Note: the PDK is modified. The flow below ran on ASAP7 with modified .lib files, in which the cells' delays, pin capacitances and power were randomly rescaled. The results are therefore not those of the original ASAP7. The other PDK files (.lef, .gds, wire RC) are unchanged.

`config.mk`:
```
export PLATFORM = asap7
export DESIGN_NAME = alu_result_writeback
export DESIGN_NICKNAME = d
export VERILOG_FILES = /design/src/rtl/alu_result_writeback.sv
export SDC_FILE = /design/constraint.sdc
export NUM_CORES = 1
export LEC_CHECK = 0
export ABC_AREA = 1
export BC_NLDM_LIB_FILES = /design/modified/asap7sc7p5t_AO_RVT_FF_nldm_211120.lib /design/modified/asap7sc7p5t_INVBUF_RVT_FF_nldm_220122.lib /design/modified/asap7sc7p5t_OA_RVT_FF_nldm_211120.lib /design/modified/asap7sc7p5t_SIMPLE_RVT_FF_nldm_211120.lib /design/modified/asap7sc7p5t_SEQ_RVT_FF_nldm_220123.lib
export BUFFER_PORTS_ARGS = -buffer_cell BUFx4_ASAP7_75t_R
export CORE_MARGIN = 1
export CORE_UTILIZATION = 50
export CORNER = BC
export DETAILED_ROUTE_END_ITERATION = 10
export PLACE_DENSITY = 0.8
export SYNTH_ARGS = -nofsm -noshare
export SYNTH_HDL_FRONTEND = slang
export SYNTH_SLANG_ARGS = --single-unit
```
`constraint.sdc`:
```
# times in ps, capacitances in fF
create_clock -name clk -period 252 [get_ports clk]
set_clock_uncertainty 15 [all_clocks]
set_input_delay 37.8 -clock clk [delete_from_list [all_inputs] [get_ports clk]]
set_output_delay 37.8 -clock clk [all_outputs]
set_load 0.5 [all_outputs]
```
`src/rtl/alu_result_writeback.sv`:
```
// Execute-stage return path: 2-entry skid FIFO draining ALU results to the
// register file write port, with forwarding of not-yet-written results.
module alu_result_writeback #(
   parameter int DATA_W     = 32,
   parameter int REG_ADDR_W = 5
) (
   input  logic                  clk,
   input  logic                  rst_n,
   input  logic                  flush,
   input  logic                  in_valid,
   output logic                  in_ready,
   input  logic [DATA_W-1:0]     in_result,
   input  logic [REG_ADDR_W-1:0] in_rd,
   input  logic                  in_wen,
   output logic                  wb_valid,
   input  logic                  wb_ready,
   output logic [REG_ADDR_W-1:0] wb_addr,
   output logic [DATA_W-1:0]     wb_data,
   input  logic [REG_ADDR_W-1:0] fwd_rs_a,
   input  logic [REG_ADDR_W-1:0] fwd_rs_b,
   output logic                  fwd_hit_a,
   output logic                  fwd_hit_b,
   output logic [DATA_W-1:0]     fwd_data_a,
   output logic [DATA_W-1:0]     fwd_data_b
);

   logic [REG_ADDR_W-1:0] r_rd   [2];
   logic [DATA_W-1:0]     r_data [2];
   logic                  r_head;
   logic                  r_tail;
   logic [1:0]            r_count;

   logic                  w_accept;
   logic                  w_store;
   logic                  w_pop;
   logic                  w_young;
   logic                  w_has_young;
   logic                  w_has_old;
   logic [REG_ADDR_W-1:0] w_rs   [2];
   logic                  w_hit  [2];
   logic [DATA_W-1:0]     w_fdat [2];

   assign in_ready = (r_count != 2'd2);
   assign wb_valid = (r_count != 2'd0);

   assign w_accept = in_valid & in_ready;
   // Beats that write nothing (no wen, or x0) are consumed without storage.
   assign w_store  = w_accept & in_wen & (in_rd != '0);
   assign w_pop    = wb_valid & wb_ready;

   assign wb_addr = wb_valid ? r_rd[r_head]   : '0;
   assign wb_data = wb_valid ? r_data[r_head] : '0;

   assign w_young     = ~r_tail;
   assign w_has_young = (r_count != 2'd0);
   assign w_has_old   = (r_count == 2'd2);

   always_ff @(posedge clk) begin
      if (!rst_n || flush) begin
         r_count <= 2'd0;
         r_head  <= 1'b0;
         r_tail  <= 1'b0;
      end else begin
         if (w_store) begin
            r_tail <= ~r_tail;
         end
         if (w_pop) begin
            r_head <= ~r_head;
         end
         unique case ({w_store, w_pop})
            2'b10:   r_count <= r_count + 2'd1;
            2'b01:   r_count <= r_count - 2'd1;
            default: r_count <= r_count;
         endcase
      end
   end

   // Payload needs no reset: every read of it is qualified by r_count.
   always_ff @(posedge clk) begin
      if (rst_n && !flush && w_store) begin
         r_rd[r_tail]   <= in_rd;
         r_data[r_tail] <= in_result;
      end
   end

   assign w_rs[0] = fwd_rs_a;
   assign w_rs[1] = fwd_rs_b;

   always_comb begin
      for (int l = 0; l < 2; l++) begin
         w_hit[l]  = 1'b0;
         w_fdat[l] = '0;
         if (w_rs[l] != '0) begin
            if (w_has_old && r_rd[r_head] == w_rs[l]) begin
               w_hit[l]  = 1'b1;
               w_fdat[l] = r_data[r_head];
            end
            // Youngest entry overrides the older match.
            if (w_has_young && r_rd[w_young] == w_rs[l]) begin
               w_hit[l]  = 1'b1;
               w_fdat[l] = r_data[w_young];
            end
         end
      end
   end

   assign fwd_hit_a  = w_hit[0];
   assign fwd_hit_b  = w_hit[1];
   assign fwd_data_a = w_fdat[0];
   assign fwd_data_b = w_fdat[1];

endmodule

```
`asap7_excerpts/config.mk`:
```
# Excerpt of asap7/config.mk
# The design's config.mk overrides what is set with ?=.
export DONT_USE_CELLS          = *x1p*_ASAP7* *xp*_ASAP7*
export DONT_USE_CELLS          += SDF* ICG*
export IO_PLACER_H             ?= M4
export IO_PLACER_V             ?= M5
export MIN_ROUTING_LAYER       ?= M2
export MIN_CLK_ROUTING_LAYER   ?= M4
export MAX_ROUTING_LAYER       ?= M7
```
`asap7_excerpts/tech.lef`:
```
# Excerpt of asap7/lef/asap7_tech_1x_201209.lef
LAYER M2
  TYPE ROUTING ;
  DIRECTION HORIZONTAL ;
  WIDTH 0.018 ;
  PITCH 0.045 0.036 ;
END M2
LAYER M3
  TYPE ROUTING ;
  DIRECTION VERTICAL ;
  PITCH 0.036 ;
  WIDTH 0.018 ;
END M3
LAYER M4
  TYPE ROUTING ;
  DIRECTION HORIZONTAL ;
  PITCH 0.048 ;
  WIDTH 0.024 ;
END M4
LAYER M5
  TYPE ROUTING ;
  DIRECTION VERTICAL ;
  PITCH 0.048 ;
  WIDTH 0.024 ;
END M5
LAYER M6
  TYPE ROUTING ;
  DIRECTION HORIZONTAL ;
  PITCH 0.064 ;
  WIDTH 0.032 ;
END M6
LAYER M7
  TYPE ROUTING ;
  DIRECTION VERTICAL ;
  PITCH 0.064 ;
  WIDTH 0.032 ;
  TYPE ROUTING ;
  DIRECTION VERTICAL ;
END M7
# Excerpt of asap7/lef/asap7sc7p5t_28_R_1x_220121a.lef
SITE asap7sc7p5t
  CLASS CORE ;
  SIZE 0.054 BY 0.270 ;
END asap7sc7p5t
```
`asap7_excerpts/setRC.tcl`:
```
# Excerpt of asap7/setRC.tcl
# kohm/um and fF/um, for estimates until the routed wires are extracted.
set_layer_rc -layer M2 -resistance 4.62311E-02 -capacitance 1.84542E-01
set_layer_rc -layer M3 -resistance 3.63251E-02 -capacitance 1.53955E-01
set_layer_rc -layer M4 -resistance 2.03083E-02 -capacitance 1.89434E-01
set_layer_rc -layer M5 -resistance 1.93005E-02 -capacitance 1.71593E-01
set_layer_rc -layer M6 -resistance 1.18619E-02 -capacitance 1.76146E-01
set_layer_rc -layer M7 -resistance 1.25311E-02 -capacitance 1.47030E-01
set_wire_rc -signal -resistance 3.23151E-02 -capacitance 1.73323E-01
set_wire_rc -clock -resistance 5.13971E-02 -capacitance 1.44549E-01
```
`asap7_excerpts/modified/cells.lib`:
```
/* modified .lib: these are not the original PDK's values */
/* An excerpt, not the whole library; the values are the modified ones that the flow read. Cells:
   for some kinds of gate, the type with the most total area after synthesis (run 1). It also covers
   part of the worst setup path after synthesis (run 1). Delay tables are given for some arcs of
   that path, cut to the rows and columns near its slews and loads. Where several tables fit an
   arc's edges, the slowest sets its delay; tables that set no delay on this path are left out. The
   other tables are samples, cut to their first index points. Units and nominal conditions, the same
   in each file, are given once. Other cells, attributes and tables are omitted. */
/* /design/modified/asap7sc7p5t_AO_RVT_FF_nldm_211120.lib (modified) */
library (asap7sc7p5t_AO_RVT_FF_nldm_211120) {
  delay_model : table_lookup;
  capacitive_load_unit (1,ff);
  leakage_power_unit : "1pW";
  time_unit : "1ps";
  voltage_unit : "1V";
  input_threshold_pct_fall : 50;
  input_threshold_pct_rise : 50;
  nom_voltage : 0.77;
  output_threshold_pct_fall : 50;
  output_threshold_pct_rise : 50;
  slew_lower_threshold_pct_fall : 10;
  slew_lower_threshold_pct_rise : 10;
  slew_upper_threshold_pct_fall : 90;
  slew_upper_threshold_pct_rise : 90;
  lu_table_template (delay_template_7x7_x1) {
    variable_1 : input_net_transition;
    variable_2 : total_output_net_capacitance;
  }
  power_lut_template (power_template_7x7_x1) {
    variable_1 : input_transition_time;
    variable_2 : total_output_net_capacitance;
  }
  cell (AOI21x1_ASAP7_75t_R) {
    area : 0.11664;
    leakage_power () {
      value : 55.7469;
    }
    pin (Y) {
      direction : output;
      function : "(!A1 * !B) + (!A2 * !B)";
      internal_power () {
        related_pin : "B";
        when : "(!A1 * !A2)";
        rise_power (power_template_7x7_x1) {
          index_1 ("5, 10");
          index_2 ("0.36, 0.72, 1.44");
          values ( \
            "0.250096, 0.253778, 0.257605", \
            "0.245887, 0.24793, 0.251534" \
          );
        }
      }
    }
    pin (A1) {
      direction : input;
      capacitance : 0.892649;
      rise_capacitance : 0.880762;
      fall_capacitance : 0.892649;
    }
    pin (A2) {
      direction : input;
      capacitance : 0.784634;
      rise_capacitance : 0.783965;
      fall_capacitance : 0.784634;
    }
    pin (B) {
      direction : input;
      capacitance : 0.893966;
      rise_capacitance : 0.893966;
      fall_capacitance : 0.892174;
    }
  }
  cell (AOI22x1_ASAP7_75t_R) {
    area : 0.1458;
    pin (Y) {
      direction : output;
      function : "(!A1 * !B1) + (!A1 * !B2) + (!A2 * !B1) + (!A2 * !B2)";
      timing () {
        related_pin : "B1";
        timing_sense : negative_unate;
        timing_type : combinational;
        when : "(!A1 * !A2 * B2)";
        cell_fall (delay_template_7x7_x1) {
          index_1 ("5, 10, 20");
          index_2 ("0.72, 1.44, 2.88");
          values ( \
            "5.65754, 6.81414, 9.09636", \
            "6.4098, 7.58626, 9.86989", \
            "7.54854, 8.89496, 11.3425" \
          );
        }
      }
    }
    pin (A1) {
      direction : input;
      capacitance : 0.863215;
      rise_capacitance : 0.863215;
      fall_capacitance : 0.850982;
    }
    pin (A2) {
      direction : input;
      capacitance : 0.961171;
      rise_capacitance : 0.961171;
      fall_capacitance : 0.960862;
    }
    pin (B1) {
      direction : input;
      capacitance : 0.794297;
      rise_capacitance : 0.793771;
      fall_capacitance : 0.794297;
    }
    pin (B2) {
      direction : input;
      capacitance : 0.898963;
      rise_capacitance : 0.888444;
      fall_capacitance : 0.898963;
    }
  }
}
/* /design/modified/asap7sc7p5t_INVBUF_RVT_FF_nldm_220122.lib (modified) */
library (asap7sc7p5t_INVBUF_RVT_FF_nldm_211120) {
  lu_table_template (delay_template_7x7_x1) {
    variable_1 : input_net_transition;
    variable_2 : total_output_net_capacitance;
  }
  cell (BUFx2_ASAP7_75t_R) {
    area : 0.0729;
    leakage_power () {
      value : 86.9786;
    }
    pin (Y) {
      direction : output;
      function : "A";
    }
    pin (A) {
      direction : input;
      capacitance : 0.41547;
      rise_capacitance : 0.41547;
      fall_capacitance : 0.415228;
    }
  }
  cell (BUFx6f_ASAP7_75t_R) {
    area : 0.1458;
    pin (Y) {
      direction : output;
      function : "A";
      timing () {
        related_pin : "A";
        timing_sense : positive_unate;
        timing_type : combinational;
        cell_fall (delay_template_7x7_x1) {
          index_1 ("5, 10, 20");
          index_2 ("2.88, 5.76, 11.52, 23.04");
          values ( \
            "9.32968, 10.6344, 12.827, 16.7165", \
            "10.6921, 11.9873, 14.196, 18.0777", \
            "13.1525, 14.4678, 16.636, 20.5155" \
          );
        }
      }
    }
    pin (A) {
      direction : input;
      capacitance : 0.959875;
      rise_capacitance : 0.959875;
      fall_capacitance : 0.957326;
    }
  }
  cell (INVx1_ASAP7_75t_R) {
    area : 0.04374;
    leakage_power () {
      value : 42.7272;
    }
    pin (Y) {
      direction : output;
      function : "!A";
      timing () {
        related_pin : "A";
        timing_sense : negative_unate;
        timing_type : combinational;
        cell_rise (delay_template_7x7_x1) {
          index_1 ("5, 10, 20, 40");
          index_2 ("0.72, 1.44");
          values ( \
            "4.53029, 6.25288", \
            "5.8195, 7.71972", \
            "7.64398, 10.168", \
            "10.1927, 13.5399" \
          );
        }
      }
    }
    pin (A) {
      direction : input;
      capacitance : 0.724739;
      rise_capacitance : 0.724699;
      fall_capacitance : 0.724739;
    }
  }
}
/* /design/modified/asap7sc7p5t_OA_RVT_FF_nldm_211120.lib (modified) */
library (asap7sc7p5t_OA_RVT_FF_nldm_211120) {
  lu_table_template (delay_template_7x7_x1) {
    variable_1 : input_net_transition;
    variable_2 : total_output_net_capacitance;
  }
  cell (OA21x2_ASAP7_75t_R) {
    area : 0.10206;
    leakage_power () {
      value : 88.7947;
    }
    pin (Y) {
      direction : output;
      function : "(A1 * B) + (A2 * B)";
      timing () {
        related_pin : "A1";
        timing_sense : positive_unate;
        timing_type : combinational;
        cell_rise (delay_template_7x7_x1) {
          index_1 ("5, 10, 20");
          index_2 ("1.44, 2.88");
          values ( \
            "19.0939, 22.1833", \
            "20.8781, 23.9682", \
            "24.2987, 27.357" \
          );
        }
      }
    }
    pin (A1) {
      direction : input;
      capacitance : 0.451401;
      rise_capacitance : 0.445388;
      fall_capacitance : 0.451401;
    }
    pin (A2) {
      direction : input;
      capacitance : 0.473398;
      rise_capacitance : 0.473398;
      fall_capacitance : 0.473347;
    }
    pin (B) {
      direction : input;
      capacitance : 0.464514;
      rise_capacitance : 0.464514;
      fall_capacitance : 0.459354;
    }
  }
}
/* /design/modified/asap7sc7p5t_SIMPLE_RVT_FF_nldm_211120.lib (modified) */
library (asap7sc7p5t_SIMPLE_RVT_FF_nldm_250407) {
  lu_table_template (delay_template_7x7) {
    variable_1 : input_net_transition;
    variable_2 : total_output_net_capacitance;
  }
  power_lut_template (power_template_7x7) {
    variable_1 : input_transition_time;
    variable_2 : total_output_net_capacitance;
  }
  cell (AND3x1_ASAP7_75t_R) {
    area : 0.08748;
    cell_leakage_power : 63.8375;
    leakage_power () {
      value : 63.8375;
    }
    pin (Y) {
      direction : output;
      function : "(A * B * C)";
      timing () {
        related_pin : "A";
        timing_sense : positive_unate;
        timing_type : combinational;
        cell_rise (delay_template_7x7) {
          index_1 ("5, 10, 20");
          index_2 ("0.72, 1.44, 2.88");
          values ( \
            "17.4775, 20.318, 25.1684", \
            "18.8708, 21.6956, 26.5384", \
            "21.6328, 24.4724, 29.3305" \
          );
        }
      }
    }
    pin (A) {
      direction : input;
      capacitance : 0.679455;
      rise_capacitance : 0.678519;
      fall_capacitance : 0.679455;
    }
    pin (B) {
      direction : input;
      capacitance : 0.636945;
      rise_capacitance : 0.636945;
      fall_capacitance : 0.625327;
    }
    pin (C) {
      direction : input;
      capacitance : 0.671234;
      rise_capacitance : 0.671234;
      fall_capacitance : 0.658817;
    }
  }
  cell (NAND2x1_ASAP7_75t_R) {
    area : 0.08748;
    cell_leakage_power : 67.181;
    leakage_power () {
      value : 67.181;
    }
    pin (Y) {
      direction : output;
      function : "(!A) + (!B)";
    }
    pin (A) {
      direction : input;
      capacitance : 0.830815;
      rise_capacitance : 0.830815;
      fall_capacitance : 0.804889;
    }
    pin (B) {
      direction : input;
      capacitance : 0.832023;
      rise_capacitance : 0.830784;
      fall_capacitance : 0.832023;
    }
  }
  cell (NAND3x1_ASAP7_75t_R) {
    area : 0.16038;
    pin (Y) {
      direction : output;
      function : "(!A) + (!B) + (!C)";
      timing () {
        related_pin : "B";
        timing_sense : negative_unate;
        timing_type : combinational;
        cell_rise (delay_template_7x7) {
          index_1 ("5, 10");
          index_2 ("0.72, 1.44");
          values ( \
            "11.1565, 13.5961", \
            "13.0154, 15.4747" \
          );
        }
      }
    }
    pin (A) {
      direction : input;
      capacitance : 1.09392;
      rise_capacitance : 1.09053;
      fall_capacitance : 1.09392;
    }
    pin (B) {
      direction : input;
      capacitance : 1.06411;
      rise_capacitance : 1.06411;
      fall_capacitance : 1.02955;
    }
    pin (C) {
      direction : input;
      capacitance : 1.02673;
      rise_capacitance : 1.02673;
      fall_capacitance : 0.988457;
    }
  }
  cell (NOR2x1_ASAP7_75t_R) {
    area : 0.08748;
    cell_leakage_power : 52.2951;
    leakage_power () {
      value : 52.2951;
    }
    pin (Y) {
      direction : output;
      function : "(!A * !B)";
      timing () {
        related_pin : "B";
        timing_sense : negative_unate;
        timing_type : combinational;
        cell_fall (delay_template_7x7) {
          index_1 ("10, 20");
          index_2 ("0.72, 1.44");
          values ( \
            "8.7253, 11.159", \
            "10.8367, 14.0546" \
          );
        }
      }
      internal_power () {
        related_pin : "B";
        rise_power (power_template_7x7) {
          index_1 ("5, 10");
          index_2 ("0.72, 1.44, 2.88");
          values ( \
            "0.378805, 0.387559, 0.3946", \
            "0.369072, 0.376332, 0.385899" \
          );
        }
      }
    }
    pin (A) {
      direction : input;
      capacitance : 0.806186;
      rise_capacitance : 0.779035;
      fall_capacitance : 0.806186;
    }
    pin (B) {
      direction : input;
      capacitance : 0.817101;
      rise_capacitance : 0.817101;
      fall_capacitance : 0.81565;
    }
  }
  cell (OR4x1_ASAP7_75t_R) {
    area : 0.10206;
    cell_leakage_power : 81.2652;
    leakage_power () {
      value : 81.2652;
    }
    pin (Y) {
      direction : output;
      function : "(A) + (B) + (C) + (D)";
      timing () {
        related_pin : "A";
        timing_sense : positive_unate;
        timing_type : combinational;
        cell_rise (delay_template_7x7) {
          index_1 ("5, 10, 20");
          index_2 ("0.72, 1.44");
          values ( \
            "9.96841, 12.0266", \
            "11.3927, 13.4534", \
            "13.3561, 15.4579" \
          );
        }
      }
    }
    pin (A) {
      direction : input;
      capacitance : 0.545252;
      rise_capacitance : 0.545252;
      fall_capacitance : 0.543965;
    }
    pin (B) {
      direction : input;
      capacitance : 0.509325;
      rise_capacitance : 0.49978;
      fall_capacitance : 0.509325;
    }
    pin (C) {
      direction : input;
      capacitance : 0.508237;
      rise_capacitance : 0.497723;
      fall_capacitance : 0.508237;
    }
    pin (D) {
      direction : input;
      capacitance : 0.523268;
      rise_capacitance : 0.511836;
      fall_capacitance : 0.523268;
    }
  }
}
/* /design/modified/asap7sc7p5t_SEQ_RVT_FF_nldm_220123.lib (modified) */
library (asap7sc7p5t_SEQ_RVT_FF_nldm_220123) {
  lu_table_template (delay_template_7x7) {
    variable_1 : input_net_transition;
    variable_2 : total_output_net_capacitance;
  }
  power_lut_template (passive_power_template_7x1) {
    variable_1 : input_transition_time;
  }
  cell (DFFHQNx1_ASAP7_75t_R) {
    area : 0.2916;
    leakage_power () {
      value : 192.893;
    }
    pin (QN) {
      direction : output;
      function : "IQN";
      timing () {
        related_pin : "CLK";
        timing_sense : non_unate;
        timing_type : rising_edge;
        cell_rise (delay_template_7x7) {
          index_1 ("5, 10, 20");
          index_2 ("2.88, 5.76, 11.52");
          values ( \
            "40.8316, 49.5835, 64.9035", \
            "42.3093, 51.0809, 66.4135", \
            "44.8039, 53.5572, 68.876" \
          );
        }
      }
    }
    pin (CLK) {
      direction : input;
      capacitance : 0.360187;
      rise_capacitance : 0.35704;
      fall_capacitance : 0.360187;
      internal_power () {
        when : "(!D * !QN)";
        fall_power (passive_power_template_7x1) {
          index_1 ("5, 10");
          values ( \
            "0.518256, 0.514073" \
          );
        }
      }
    }
    pin (D) {
      direction : input;
      capacitance : 0.428731;
      rise_capacitance : 0.428731;
      fall_capacitance : 0.427287;
    }
    ff (IQN,IQNN) {
      clocked_on : "CLK";
      next_state : "!D";
    }
  }
}
```
(results with the modified .lib)
======== Word-level counts from Yosys, hierarchy flattened ========
Memory sizes are Yosys's and may differ from the RTL's. A register that Yosys moved wholly into a read port is not among the register bits.
Index checks and enable logic that the tools add are counted.
cells by class
  $add $sub $neg .......................... 2
  equality and inequality tests ........... 8
  mux-type cells .......................... 21
  bitwise operators ....................... 6
  reduce and logical (&&, ||, !) cells .... 14
operators with widths
  cell                                                                number
  32-bit 2-to-1 mux                                                   7
  5-bit == test                                                       4
  5-bit nonzero test                                                  3
  1-bit 2-to-1 mux                                                    12
  1-bit logical AND                                                   6
  5-bit 2-to-1 mux                                                    1
  1-bit AND                                                           4
  2-bit == test, second input constant                                2
  2-bit one-hot mux with 2 select lines                               1
  2-bit nonzero test                                                  2
  2-bit by 1-bit adder with 2-bit output, second input constant       1
  2-bit by 1-bit == test with 1-bit output, second input constant     1
  1-bit zero test                                                     2
  2-bit inequality test, second input constant                        1
  1-bit NOT                                                           2
  2-bit by 1-bit subtractor with 2-bit output, second input constant  1
  1-bit logical OR                                                    1
storage, ports and cells
  register bits ........................... 4
  RAM bits ................................ 74
  bits of input ports ..................... 53
  output and inout bits ................... 105
  logic and storage cells ................. 56
  memories kept ........................... 2
memories
  memory  words  width  read ports  clocked after Yosys merged registers in  write ports  line  source
  r_data  2      32     2           1                                        1            28    logic [DATA_W-1:0] r_data [2];
  r_rd    2      5      2           1                                        1            27    logic [REG_ADDR_W-1:0] r_rd [2];

======== Depth between registers and ports, before layout ========
Gate-level depths: netlist (run 1).
  word-level depth ........................ 7
  depth in mapped cells ................... 12

======== Least setup slack after synthesis (run 1) ========
Ideal clock, no wire load.
  path kind ............................... flip-flop to output port
  start point ............................. register r_tail
  end point ............................... output fwd_data_a[23]
  data arrival time ....................... 162.5 ps
  setup slack ............................. 36.7 ps
  cell stages (with the launch flop) ...... 13
  cells stage by stage .................... DFFHQNx1 > INVx2 > BUFx6f > NAND2x1 > AOI21x1 > INVx1 > AOI22x1 > NAND3x1 > BUFx3 > BUFx4f > NOR2x1 > INVx1 > AOI21x1
between the ends
  word-level cells in the longest chain between the ends .. 6
RTL lines
  element                   line  source
  start: declaration        30    logic r_tail;
  start signal: assignment  65    r_tail <= ~r_tail;
  1-bit NOT (*)             54    assign w_young = ~r_tail;
  memory read 2 x 5 bit     n/a
  5-bit == test             99    if (w_has_young && r_rd[w_young] == w_rs[l]) begin
  1-bit logical AND         99
  32-bit 2-to-1 mux (*)     99
  32-bit 2-to-1 mux (*)     93    if (w_rs[l] != '0) begin
  end: declaration          23    output logic [DATA_W-1:0] fwd_data_a,
Every way passes the cells marked *; elsewhere a longest branch is shown, timed or not.

======== Final worst setup path (run 1) ========
  start point ............................. register r_tail
  end point ............................... output fwd_data_a[14]
Same word-level chain as after synthesis.

======== Use of the excerpt's cells after synthesis (run 1) ========
cells by type
  cell              number  total area (um2)
  DFFHQNx1          79      23.036
  NOR2x1            206     18.021
  AOI21x1           151     17.613
  NAND2x1           136     11.897
  INVx1             227     9.929
  OA21x2            35      3.572
  BUFx2             24      1.750
  BUFx6f            7       1.021
  AOI22x1           6       0.875
  NAND3x1           5       0.802
  AND3x1            6       0.525
  OR4x1             1       0.102
  other types (12)  115     11.431
  all cells         998     100.573

======== Worst setup path after synthesis (run 1), arc by arc ========
Ideal clock, no wire load.
start of the path
  path kind ............................... flip-flop to output port
  launch clock arrival .................... 0.0 ps
arc by arc
  cell      timing arc  edges         slew at the input (ps)  fanout  output load (fF)  cell delay (ps)  output arrival (ps)
  DFFHQNx1  CLK to QN   rise to rise  0.0                     4       3.85              42.3             42.3
  INVx2     A to Y      rise to fall  30.0                    2       1.76              7.6              49.9
  BUFx6f    A to Y      fall to fall  9.4                     10      8.09              12.7             62.6
  NAND2x1   A to Y      fall to rise  8.2                     2       1.57              13.4             76.0
  AOI21x1   A2 to Y     rise to fall  17.7                    1       0.72              6.2              82.2
  INVx1     A to Y      fall to rise  8.8                     1       0.79              5.7              87.9
  AOI22x1   B1 to Y     rise to fall  6.7                     1       1.03              6.4              94.4
  NAND3x1   B to Y      fall to rise  9.6                     2       1.38              15.1             109.5
  BUFx3     A to Y      rise to rise  23.2                    10      7.12              17.8             127.3
  BUFx4f    A to Y      rise to rise  14.1                    10      8.20              15.2             142.5
  NOR2x1    B to Y      rise to fall  12.4                    1       0.72              9.2              151.7
  INVx1     A to Y      fall to rise  10.8                    1       0.78              6.1              157.8
  AOI21x1   A2 to Y     rise to fall  7.1                     1       0.50              4.6              162.5
at the end point
  data arrival time ....................... 162.5 ps
  data required time ...................... 199.2 ps
  setup slack ............................. 36.7 ps

(results with the modified .lib)
==> results.txt, run 1 <==
- Outcome: complete, but fails checks
* Violated checks: negative setup slack
* Worst slew margin relative to its limit: 0.795
- Flop and latch count out of synthesis: 79
- After routing the design area is 130 um^2.
- The placed instances occupy a cell area of 117 um^2.
- By startpoint and endpoint, the worst setup path is classified as reg2out.
- CTS saw 79 sinks.
- Of the total power, the share spent switching nets is 0.409.
- Worst path cell trace: BUFx6f -> BUFx4f -> NAND2x1 -> AOI21x1 -> AOI211x1 -> NAND3x2 -> BUFx3 -> AOI21x1 -> INVx2 -> BUFx12f -> AOI21x1 -> BUFx4f
- Tot Pwr: 1.35 mW
* GRT Util Overall: 0.105
- In the final layout, the multi-input gates occupy 65.3 um^2.
- For this run, the post-layout net count is 1246.
- In the finished design, the share of the clock period the worst path needs comes to 1.09.
- Along the worst path, the maximum fanout reaches 17.
- Via density per instance: 6.29
- Start point of the worst min-delay path: in_result[28]
- Setup repair after global routing could not meet its margin everywhere.
- The internal portion of the total power is 0.799 mW.
- At the end of routability-driven placement, the weighted congestion stood at 0.544.
* Port Buffer Count: 157
- For the worst setup path, the data arrival time is 222 ps.
- The largest single stage delay on the critical path is 41 ps.
* TritonCTS clock tree: built
- Synthesized netlist net count: 1051
* HP Class: in2reg
- Portion of the post-synthesis area used by sequential elements: 0.229
* Maximum number of pins on one net before global-route repair: 49
* Final number of hold-violating endpoints: 0
- Dividing the detail-routed wire length by the instance count gives 1.71 um.
* Routed Antenna Nets: 0
- Summed over all failing endpoints, the final setup total negative slack is -1240 ps.
* Crit. End Element: primary output
- The critical path contains buffers and inverters numbering 6 combined.
- Among cell families on the critical path, the largest total delay comes from buffers and inverters.
- Total via count after detailed routing: 8186
* Worst IR Drop VDD: 3.32 mV
- Once layout is complete, the cells apart from fillers number 1302.
* Storage cell area: 23.1 um^2
- The floorplan step defined a core boundary enclosing 199 um^2.
- In this run, the number of DRC markers left after iteration 0 of detailed routing was 95.
- Summed over all cells, the static leakage comes to 91.0 nW.
* Final worst slack: -22.8 ps
- First drt pass iteration count: 3
* Combinational cell fraction of total power: 0.453
- Placed cell count: 1229
- Longest Clk Path Bufs: 2
* Detailed Place HPWL: 1.60 mm
* Sequential fraction of design power: 0.367
- Final wirelength: 2.23 mm
* Most common cell type on the critical path: AOI21x1
- CP Launch Point: r_tail
- First-pass GRT wire length: 3.64 mm
* I/O Pins: 158
* P&R area growth vs syn: 29.4%
* Std-Cell Rows: 52
- Counting flops with an async set or reset pin after synthesis yields a share of 0.
- Number of buffers inserted during clock tree synthesis: 9
* Count of filler cells inserted in the layout: 1070
- Counting I/O delays and the setup requirement, the final critical path takes 275 ps.
* Die extent in x: 16.2 um
- Synthesis handed over a netlist of 998 instances.
- Counting distinct cell types in the post-synthesis netlist gives 24.
- Timing would allow up to 3.64 GHz.
- Synth warn: 1
- Net Switching: 0.554 mW
* Standard cell with the maximum stage delay on the critical path: DFFHQNx2
* Die Span Y: 16.2 um
- Total power density per cell area: 10400 mW/mm^2
- Vias in the first global route: 7854
- The mapped netlist covers 101 um^2.
- # Max-Cap Violations: 0
* Clk Latency, worst-skew pair: 35 ps
* Share of total power in the clock network: 0.180
* Req. time, crit path: 199 ps
- Average instance area after synthesis: 0.101 um^2
- Reg-to-reg startpoint: r_tail
- In this run the number of H-tree levels came out at 3.
- For this run, the leading register cell type out of synthesis is DFFHQNx1.
- The die covers 262 um^2.
* ANT cells: 0
* Crit path launch type: flip-flop
- Clock input transition at the sequential cells of the worst setup and hold paths: 14 ps
- For this run the aggregate overflow at the end of global routing stands at 0.
* Setup-violating endpoint count in the final report: 64
- CTS placed an instance of BUFx4 at the clock tree root.
- For this configuration, the core starts out at a cell density of 0.506.
- In the final layout, the share of cells above drive strength 1 is 0.312.
- Slew Viols, Final: 0
* Drc violations: 0
- For the pin with the worst max-slew slack, the measured transition is 65.7 ps.
synth_stat cells (all sizes together) (5+ instances only):
cell	instances	share of area
BUF	58	0.059
NAND2	138	0.12
AOI22	6	0.0087
OA21	35	0.036
INV	233	0.10
AO21	70	0.061
AND3	7	0.0072
NOR2	206	0.18
NAND3	5	0.0080
DFFHQN	79	0.23
AOI21	151	0.18
kinds of logic after synthesis:
family | Yosys count | synth area share
buffers and inverters | 291 | 0.161
AOI/OAI and AO/OA | 267 | 0.290
DFF | 79 | 0.229
and+or+nand+nor | 361 | 0.321
cells in the final DEF (no fill, tap or decap), types with 2 or more instances in the layout:
| cell | count |
|---|---|
| NAND2x1 | 106 |
| DFFHQNx2 | 4 |
| BUFx4 | 102 |
| BUFx12f | 12 |
| BUFx3 | 18 |
| DFFHQNx1 | 75 |
| BUFx2 | 38 |
| INVx1 | 228 |
| AOI21x1 | 151 |
| AOI211x1 | 2 |
| OA21x2 | 35 |
| AO31x2 | 2 |
| AOI22x1 | 6 |
| BUFx4f | 66 |
| AND5x1 | 2 |
| NAND2x2 | 32 |
| NAND3x1 | 3 |
| AND3x1 | 6 |
| AND2x2 | 2 |
| AO21x1 | 70 |
| BUFx6f | 15 |
| NOR2x2 | 33 |
| NAND3x2 | 2 |
| INVx4 | 2 |
| INVx2 | 8 |
| NOR2x1 | 173 |
path summary, 6_finish.rpt:
| path | slack [ps] | end | cells past startpoint |
|---|---|---|---|
| max | -23 | fwd_data_a[14] | 12 |
| min | 6 | r_data[0][28] | 4 |
| max reg2reg | 41 | r_data[0][9] | 7 |
| min reg2reg | 29 | r_data[0][27] | 3 |
power groups by stage:
stage / clock [mW] / sequential, mW / combinational [mW]
floorplan: 0 / 0.498 / 0.475
global placement: 0 / 0.503 / 0.551
detailed placement: 0 / 0.504 / 0.560
CTS: 0.245 / 0.497 / 0.601
global route: 0.261 / 0.501 / 0.651
finish: 0.244 / 0.496 / 0.613
registers in the layout (all words and copies together) (netlist names), named ones only:
register,cells
r_data,64
r_count,2
r_tail,1
r_rd,10
r_head,1
per-stage QoR:
stage | util | hold slack [ps] | worst slack (ps)
2_1_floorplan | - | 21.5 | 36.7
3_3_place_gp | 0.590 | 27.7 | 6.16
3_5_place_dp | 0.590 | 27.9 | 4.27
4_1_cts | 0.651 | 3.87 | -22.9
5_1_grt | 0.655 | 3.22 | -31.5
6_report | 0.655 | 5.72 | -22.8
routing by layer:
layer / vias up / part of all wire / global-route usage / routed length, um
M4: 103 / 0.082 / 0.0261 / 184
M6: 0 / 0 / 0 / 0
M1: 3391 / - / - / -
M2: 4267 / 0.36 / 0.230 / 814
M5: 0 / 0.035 / 0.0281 / 79
M7: - / 0 / 0 / 0
M3: 425 / 0.52 / 0.224 / 1150
layout make-up:
class	count	share of cell area
Timing Repair inverter	1	0.000448
Timing Repair Buffer	241	0.206
Inverter	233	0.0793
Multi-Input combinational cell	628	0.502
Clock buffer	11	0.00941
Tap cell	104	0.0233
Clock inverter	5	0.00235
Sequential cell	79	0.177
worst min-delay path: cells and delay by family:
| family | cells | cell delay, ps |
|---|---|---|
| buffers and inverters | 3 | 26 |
| AO/OA/AOI/OAI | 1 | 4 |
what timing repair did:
action                     CTS  global route
cloned                       9             0
resized for setup          154            20
setup buffers               11             1
setup endpoints to repair   64            79
pin swaps                    7             8
hold buffers                37             0
hold endpoints to repair    72             0
Power figures use the tool's default switching activity.
==> inputs of run 2 (changes only) <==
--- a/config.mk
+++ b/config.mk
@@ -6,6 +6,7 @@
 export NUM_CORES = 1
 export LEC_CHECK = 0
 export ABC_AREA = 1
+export ABC_CLOCK_PERIOD_IN_PS = 252
 export BC_NLDM_LIB_FILES = /design/modified/asap7sc7p5t_AO_RVT_FF_nldm_211120.lib /design/modified/asap7sc7p5t_INVBUF_RVT_FF_nldm_220122.lib /design/modified/asap7sc7p5t_OA_RVT_FF_nldm_211120.lib /design/modified/asap7sc7p5t_SIMPLE_RVT_FF_nldm_211120.lib /design/modified/asap7sc7p5t_SEQ_RVT_FF_nldm_220123.lib
 export BUFFER_PORTS_ARGS = -buffer_cell BUFx4_ASAP7_75t_R
 export CORE_MARGIN = 1
@@ -13,6 +14,7 @@
 export CORNER = BC
 export DETAILED_ROUTE_END_ITERATION = 10
 export PLACE_DENSITY = 0.8
+export SKIP_LAST_GASP = 1
 export SYNTH_ARGS = -nofsm -noshare
 export SYNTH_HDL_FRONTEND = slang
 export SYNTH_SLANG_ARGS = --single-unit
(results with the modified .lib)
==> run 2 against run 1 <==
Against the previous run:
- the run still ends with negative setup slack unresolved
- total power is 0.38% higher
- worst setup slack worse by 1.4 ps
- hold slack better by 0.24 ps
- routed wire length up 2.2%
- maximum frequency decreased by 0.52%
- clock-buffer cell count unchanged
- global-route usage hardly changed
- cell count up 0.38%
- sequential share of layout area is 0.15 points lower
==> results.txt, run 2 (synthesized netlist as in run 1, its figures left out) <==
- The tool flagged a number of max-cap violations equal to 0.
* P&R area growth vs syn: 30.6%
- The hold violation total from the final report came to 0.
* Die area: 262 um^2
- The share of total power dissipated in the clock network is 0.179.
- After the first detailed-routing iteration, the DRC count stood at 103.
- The largest registers in the layout are r_data x64, r_rd x10, r_count x2.
- Clock-pin slew was measured on the worst setup and hold paths at 14 ps.
- Drc violations: 0
* HP Class: in2reg
- Once routing completed, OpenROAD measured the worst setup slack at -24.2 ps.
* Setup slack of the worst register-to-register path: 40 ps
* Via density per instance: 6.29
* Sequential fraction of design power: 0.366
- Net Switching: 0.557 mW
- The initial utilization of the core area, before any placement, comes to 0.506.
* Number of flip-flops in the largest register: 64
- Number of buffers inserted during clock tree synthesis: 9
* Violated checks: negative setup slack
- Entering global routing, the biggest net connects 49 pins.
- The critical path is of the reg2out type.
* Cell chosen for the clock root: BUFx4
* Total power density per cell area: 10300 mW/mm^2
* Detailed Place HPWL: 1.60 mm
* TritonCTS clock tree: built
- Port Buffer Count: 157
- Post-detailed-route wirelength per cell: 1.75 um
* Crit path launch type: flip-flop
- Total gr overflow: 0
- STA classifies the critical path endpoint as a primary output.
- The number of slew-limit violations in the final report came to 0.
* Final layout net count: 1251
* ANT cells: 0
* Final critical-path required period: 276 ps
* I/O Pins: 158
- Once placement finished, the instance area stood at 117 um^2.
* Int Power: 0.801 mW
- The first global-routing pass estimated 3.65 mm of wire.
- Leading cell types in the layout, fill and taps excluded: 227 x INVx1, 171 x NOR2x1, 151 x AOI21x1
- Maximum net fanout on the critical path: 8
* Fraction of power spent switching nets: 0.410
- Req. time, crit path: 199 ps
- CTS H-tree depth: 3
* Worst slew margin relative to its limit: 0.781
* Share of post-route cells with drive strength above 1: 0.321
- Clk Latency, worst-skew pair: 36 ps
- First drt pass iteration count: 3
- Setup repair after global routing could not meet its margin everywhere.
- Maximum clock frequency: 3.62 GHz
- The library cell used most frequently in the layout, excluding fill and tap cells, is INVx1.
* Cell count of the worst hold path: 4
- In this run the standard cell core region covers 199 um^2.
* Register containing the most flip-flops in the final layout: r_data
- Tot Pwr: 1.36 mW
- At the pin with the least slew margin, the transition time is 70.1 ps.
- Vias in the first global route: 7898
- Signal arrival time at the worst endpoint: 223 ps
- Summed area of non-filler cells in the final layout: 131 um^2
- Combinational cell fraction of total power: 0.454
- Dividing the final minimum period by the clock period gives 1.10.
- Setup violations remaining at the end of the flow were counted as 65.
- Die Span Y: 16.2 um
* Routed Antenna Nets: 0
- The worst-case IR drop observed on VDD is 3.32 mV.
- The final layout contains routed wiring with a total length of 2.28 mm.
* Lkg Pwr: 93.1 nW
- Summing over every cut layer, the via total after detailed routing is 8215.
- Counting cells, the worst reg-to-reg path comes to 7.
- The flow ran to the end, but the final reports show violations.
- The die is 16.2 um wide.
- The clock passes through at most 2 buffers.
* GRT Util Overall: 0.105
* Gp weighted congestion: 0.544
* Std-Cell Rows: 52
- The clock drives 79 sinks.
[run 2: layout make-up]
class	instances	area [um^2]
clock inverter	5	0.306
multi-input combinational	628	65.6
clock buffer	11	1.22
inverter	233	10.4
tap	104	3.03
fill	1058	67.3
sequential	79	23.1
timing repair inverter	2	0.131
timing repair buffer	245	27.5
[run 2: through the flow]
step	hold WS (ps)	util	std cells	setup slack [ps]	TNS, ps
final	5.95	0.661	1307	-24.2	-1283
after floorplan	21.5	-	998	36.7	0
after CTS	3.87	0.648	1302	-26.2	-1380
after global routing	3.22	0.661	1307	-34.1	-1830
after global placement	27.7	0.590	1229	6.16	0
after detailed placement	27.9	0.590	1229	4.27	0
[run 2: power by group through the flow]
stage / sequential (mW) / clock, mW / combinational (mW)
after global placement: 0.503 / 0 / 0.551
after global routing: 0.502 / 0.261 / 0.654
after floorplan: 0.498 / 0 / 0.475
after CTS: 0.497 / 0.245 / 0.601
after detailed placement: 0.504 / 0 / 0.560
final: 0.497 / 0.243 / 0.617
[run 2: path summary, 6_finish.rpt]
kind / from / end
min reg2reg: r_data[0][27] / r_data[0][27]
min: in_result[28] / r_data[0][28]
max reg2reg: r_tail / r_data[0][9]
max: r_tail / fwd_data_a[4]
[run 2: layer usage]
metal / global-route usage / up-vias / routed length (um)
M7: 0 / - / 0
M6: 0 / 0 / 0
M5: 0.0299 / 0 / 82
M4: 0.0266 / 105 / 183
M3: 0.223 / 397 / 1190
M2: 0.230 / 4312 / 830
M1: - / 3401 / -
[run 2: worst max-delay path, stage by stage (launching register included)]
cell,delay (ps)
DFFHQNx2,41
BUFx6f,13
BUFx12f,11
NAND2x2,10
AOI21x1,8
INVx1,6
AOI22x1,9
NAND3x2,19
BUFx3,13
AOI21x1,8
INVx3,13
BUFx6f,14
AOI21x1,6
BUFx4f,10
[run 2: repair_timing]
item,in CTS,in global routing
hold buffers,37,0
setup buffers,11,2
endpoints found under the setup margin,64,79
pin swaps,7,14
endpoints found under the hold margin,72,0
cloned,9,4
resized for setup,116,76
==> inputs of run 3 (changes only) <==
--- a/config.mk
+++ b/config.mk
@@ -10,10 +10,10 @@
 export BC_NLDM_LIB_FILES = /design/modified/asap7sc7p5t_AO_RVT_FF_nldm_211120.lib /design/modified/asap7sc7p5t_INVBUF_RVT_FF_nldm_220122.lib /design/modified/asap7sc7p5t_OA_RVT_FF_nldm_211120.lib /design/modified/asap7sc7p5t_SIMPLE_RVT_FF_nldm_211120.lib /design/modified/asap7sc7p5t_SEQ_RVT_FF_nldm_220123.lib
 export BUFFER_PORTS_ARGS = -buffer_cell BUFx4_ASAP7_75t_R
 export CORE_MARGIN = 1
-export CORE_UTILIZATION = 50
+export CORE_UTILIZATION = 25
 export CORNER = BC
 export DETAILED_ROUTE_END_ITERATION = 10
-export PLACE_DENSITY = 0.8
+export PLACE_DENSITY_LB_ADDON = 0.25
 export SKIP_LAST_GASP = 1
 export SYNTH_ARGS = -nofsm -noshare
 export SYNTH_HDL_FRONTEND = slang
(results with the modified .lib)
==> run 3 against run 2 <==
Against the previous run:
- the run still ends with negative setup slack unresolved
- global-route usage shrank 4.3 points
- register-to-register slack gained 7 ps
- routed wire length grew 14%
- worst setup slack lost 5.4 ps
- total power grew 5.2%
- die area grew 86%
- cell count grew 6.2%
- clock power grew 26%
- maximum frequency shrank 1.9%
- highest routed layer unchanged
==> results.txt, run 3 (synthesized netlist as in run 1, its figures left out) <==
- TritonCTS clock tree: built
- Cell chosen for the clock root: BUFx4
- The sequential cells in the finished layout cover a total of 23.1 um^2.
- For this run, design rule violations remaining after detail routing come to 0.
* HP Class: in2reg
- Fraction of power spent switching nets: 0.388
- The floorplan has 73 rows.
- Final cycle utilization of the critical path: 1.12
* Longest Clk Path Bufs: 2
* Post-route non-filler standard cell count: 1388
* Outcome: complete, but fails checks
- Before antenna repair, the detailed router went through 4 iterations.
- Final layout net count: 1290
* Area taken by multi-input logic gates: 63.7 um^2
- Leading cell types in the layout, fill and taps excluded: 228 x INVx1, 198 x NOR2x1, 163 x BUFx4
- Die extent in x: 22.1 um
* Placed cell count: 1288
- The count of nets left with antenna violations once routing finished came out at 0.
- Of the cells placed in the final design, the portion with a size suffix greater than 1 is 0.312.
* Gp weighted congestion: 0.529
- The clock drives 79 sinks.
- Number of buffers inserted during clock tree synthesis: 9
- Of the total power, the clock network draws 0.214.
- Maximum net fanout on the critical path: 14
- CTS built an H-tree with a depth of 3.
* Total gr overflow: 0
- Die Span Y: 22.1 um
- CP max stage delay: 41 ps
- Unrepaired setup endpoints after global routing: true
- STA puts the critical path data required time at 199 ps.
* Number of buffer and inverter instances along the worst setup path: 7
- For this block, wires on M2 add up to 1.12 mm.
* Drt initial violations: 101
- Combinational cell fraction of total power: 0.439
* Lkg Pwr: 95.5 nW
* Count of filler cells inserted in the layout: 2006
* Detailed Place HPWL: 1.99 mm
* Port Buffer Count: 157
- # Max-Cap Violations: 0
* Cell family with most CP delay: buffers and inverters
* Final number of hold-violating endpoints: 0
- Clock input transition at the sequential cells of the worst setup and hold paths: 14 ps
- Post-detailed-route wirelength per cell: 1.87 um
- In this run the count of I/O pins placed on the die edge is 158.
* Worst IR Drop VDD: 3.46 mV
- The number of antenna diodes in the final layout is 0.
* Least-Margin Pin Slew: 71.1 ps
* GRT Util Overall: 0.0624
- Total via count after detailed routing: 8097
- Summed over all nets, wire length on M3 after detailed routing comes to 1.25 mm.
- Setup-violating endpoint count in the final report: 84
- Tot Pwr: 1.43 mW
- At the placement stage, the worst setup path has a slack of 7.80 ps.
- Register containing the most flip-flops in the final layout: r_data
- Maximum clock frequency: 3.55 GHz
- Signal arrival time at the worst endpoint: 229 ps
- Slew Viols, Final: 0
- Entering global routing, the biggest net connects 39 pins.
- The floorplan step defined a die boundary enclosing 487 um^2.
- Net Switching: 0.554 mW
- Total power density per cell area: 10700 mW/mm^2
- Violated checks: negative setup slack
- The routed design uses 155 um of M4 wire.
* Via density per instance: 5.83
* Standard cell with the maximum stage delay on the critical path: DFFHQNx2
- Crit path launch type: flip-flop
- The register with the most flip-flops in the layout has 64 of them.
- Worst path cell trace: BUFx6f -> INVx4 -> NAND2x1 -> AOI21x1 -> INVx1 -> AOI22x1 -> NAND3x2 -> BUFx6f -> BUFx12f -> NOR2x2 -> INVx1 -> AOI21x1 -> BUFx4
* First-pass GRT wire length: 3.86 mm
- Final worst slack: -29.7 ps
* Crit. End Element: primary output
- Setup CP Type: reg2out
- Of the total power, registers draw 0.347.
- Registers with the most flip-flops: r_data x64, r_rd x10, r_count x2
- From synthesis to final layout, the design area changed by 33.1%.
- Placeable Area: 394 um^2
* Initial Util: 0.255
- Vias in the first global route: 7501
* Final wirelength: 2.59 mm
- Final critical-path required period: 282 ps
* Worst slew margin relative to its limit: 0.778
- At the later pin of the worst-skew pair, clock insertion delay measures 36 ps.
- The internal power of the cells totals 0.874 mW.
* Most common cell after layout, fill and taps aside: INVx1
[run 3: cell types whose count changed in the layout (fill, tap and decap cells not counted), moves of 2 or more]
cell / delta
BUFx4: +62
BUFx4f: -56
BUFx3: +32
NOR2x1: +27
NOR2x2: -27
NAND2x1: +6
NAND2x2: -6
BUFx6f: +4
DFFHQNx1: +3
DFFHQNx2: -3
INVx2: -3
BUFx16f: +2
[run 3: tightest hold or removal path, cell delays in order]
cell and delay [ps]:
BUFx4 12, OR4x1 12, AOI21x1 5
[run 3: what timing repair did]
item                                    CTS  global route
resized for setup                        32            49
pin swaps                                 0            16
endpoints found under the setup margin   65            90
gates cloned                              2             6
hold buffers                             37             0
setup buffers                             7            33
hold endpoints to repair                 74             0
[run 3: final timing paths]
| kind | from | endpoint | slack [ps] | cells past startpoint |
|---|---|---|---|---|
| min reg2reg | r_data[0][29] | r_data[0][29] | 29 | 3 |
| max reg2reg | r_tail | r_data[1][13] | 46 | 8 |
| min | wb_ready | r_count[1] | 4 | 3 |
| max | r_tail | fwd_data_b[19] | -30 | 13 |
[run 3: layer usage]
layer	part of all wire	vias to the layer above	GRT usage
M7	0	-	0
M6	0	0	0
M5	0.028	0	0.0140
M4	0.060	101	0.0198
M3	0.48	287	0.125
M2	0.43	4230	0.145
M1	-	3479	-
[run 3: area by class of cell]
class | instances | area share
multi-input combinational | 628 | 0.476
timing repair buffer | 286 | 0.228
sequential | 79 | 0.172
inverter | 233 | 0.0771
tap | 146 | 0.0318
clock buffer | 12 | 0.0134
clock inverter | 4 | 0.00196
[run 3: through the flow]
| step | util | area (um^2) | hold WS, ps | TNS [ps] |
|---|---|---|---|---|
| 2_1_floorplan | - | 101 | 21.5 | 0 |
| 3_3_place_gp | 0.305 | 120 | 28.0 | 0 |
| 3_5_place_dp | 0.305 | 120 | 28.1 | 0 |
| 4_1_cts | 0.324 | 128 | 1.17 | -1722 |
| 5_1_grt | 0.340 | 134 | 1.70 | -2717 |
| 6_report | 0.340 | 134 | 3.75 | -1713 |
[run 3: power groups by stage]
stage	registers (mW)	clock network, mW	logic (mW)
6_report	0.495	0.306	0.627
5_1_grt	0.501	0.329	0.671
4_1_cts	0.495	0.318	0.591
3_5_place_dp	0.503	0	0.566
3_3_place_gp	0.503	0	0.562
2_1_floorplan	0.498	0	0.475
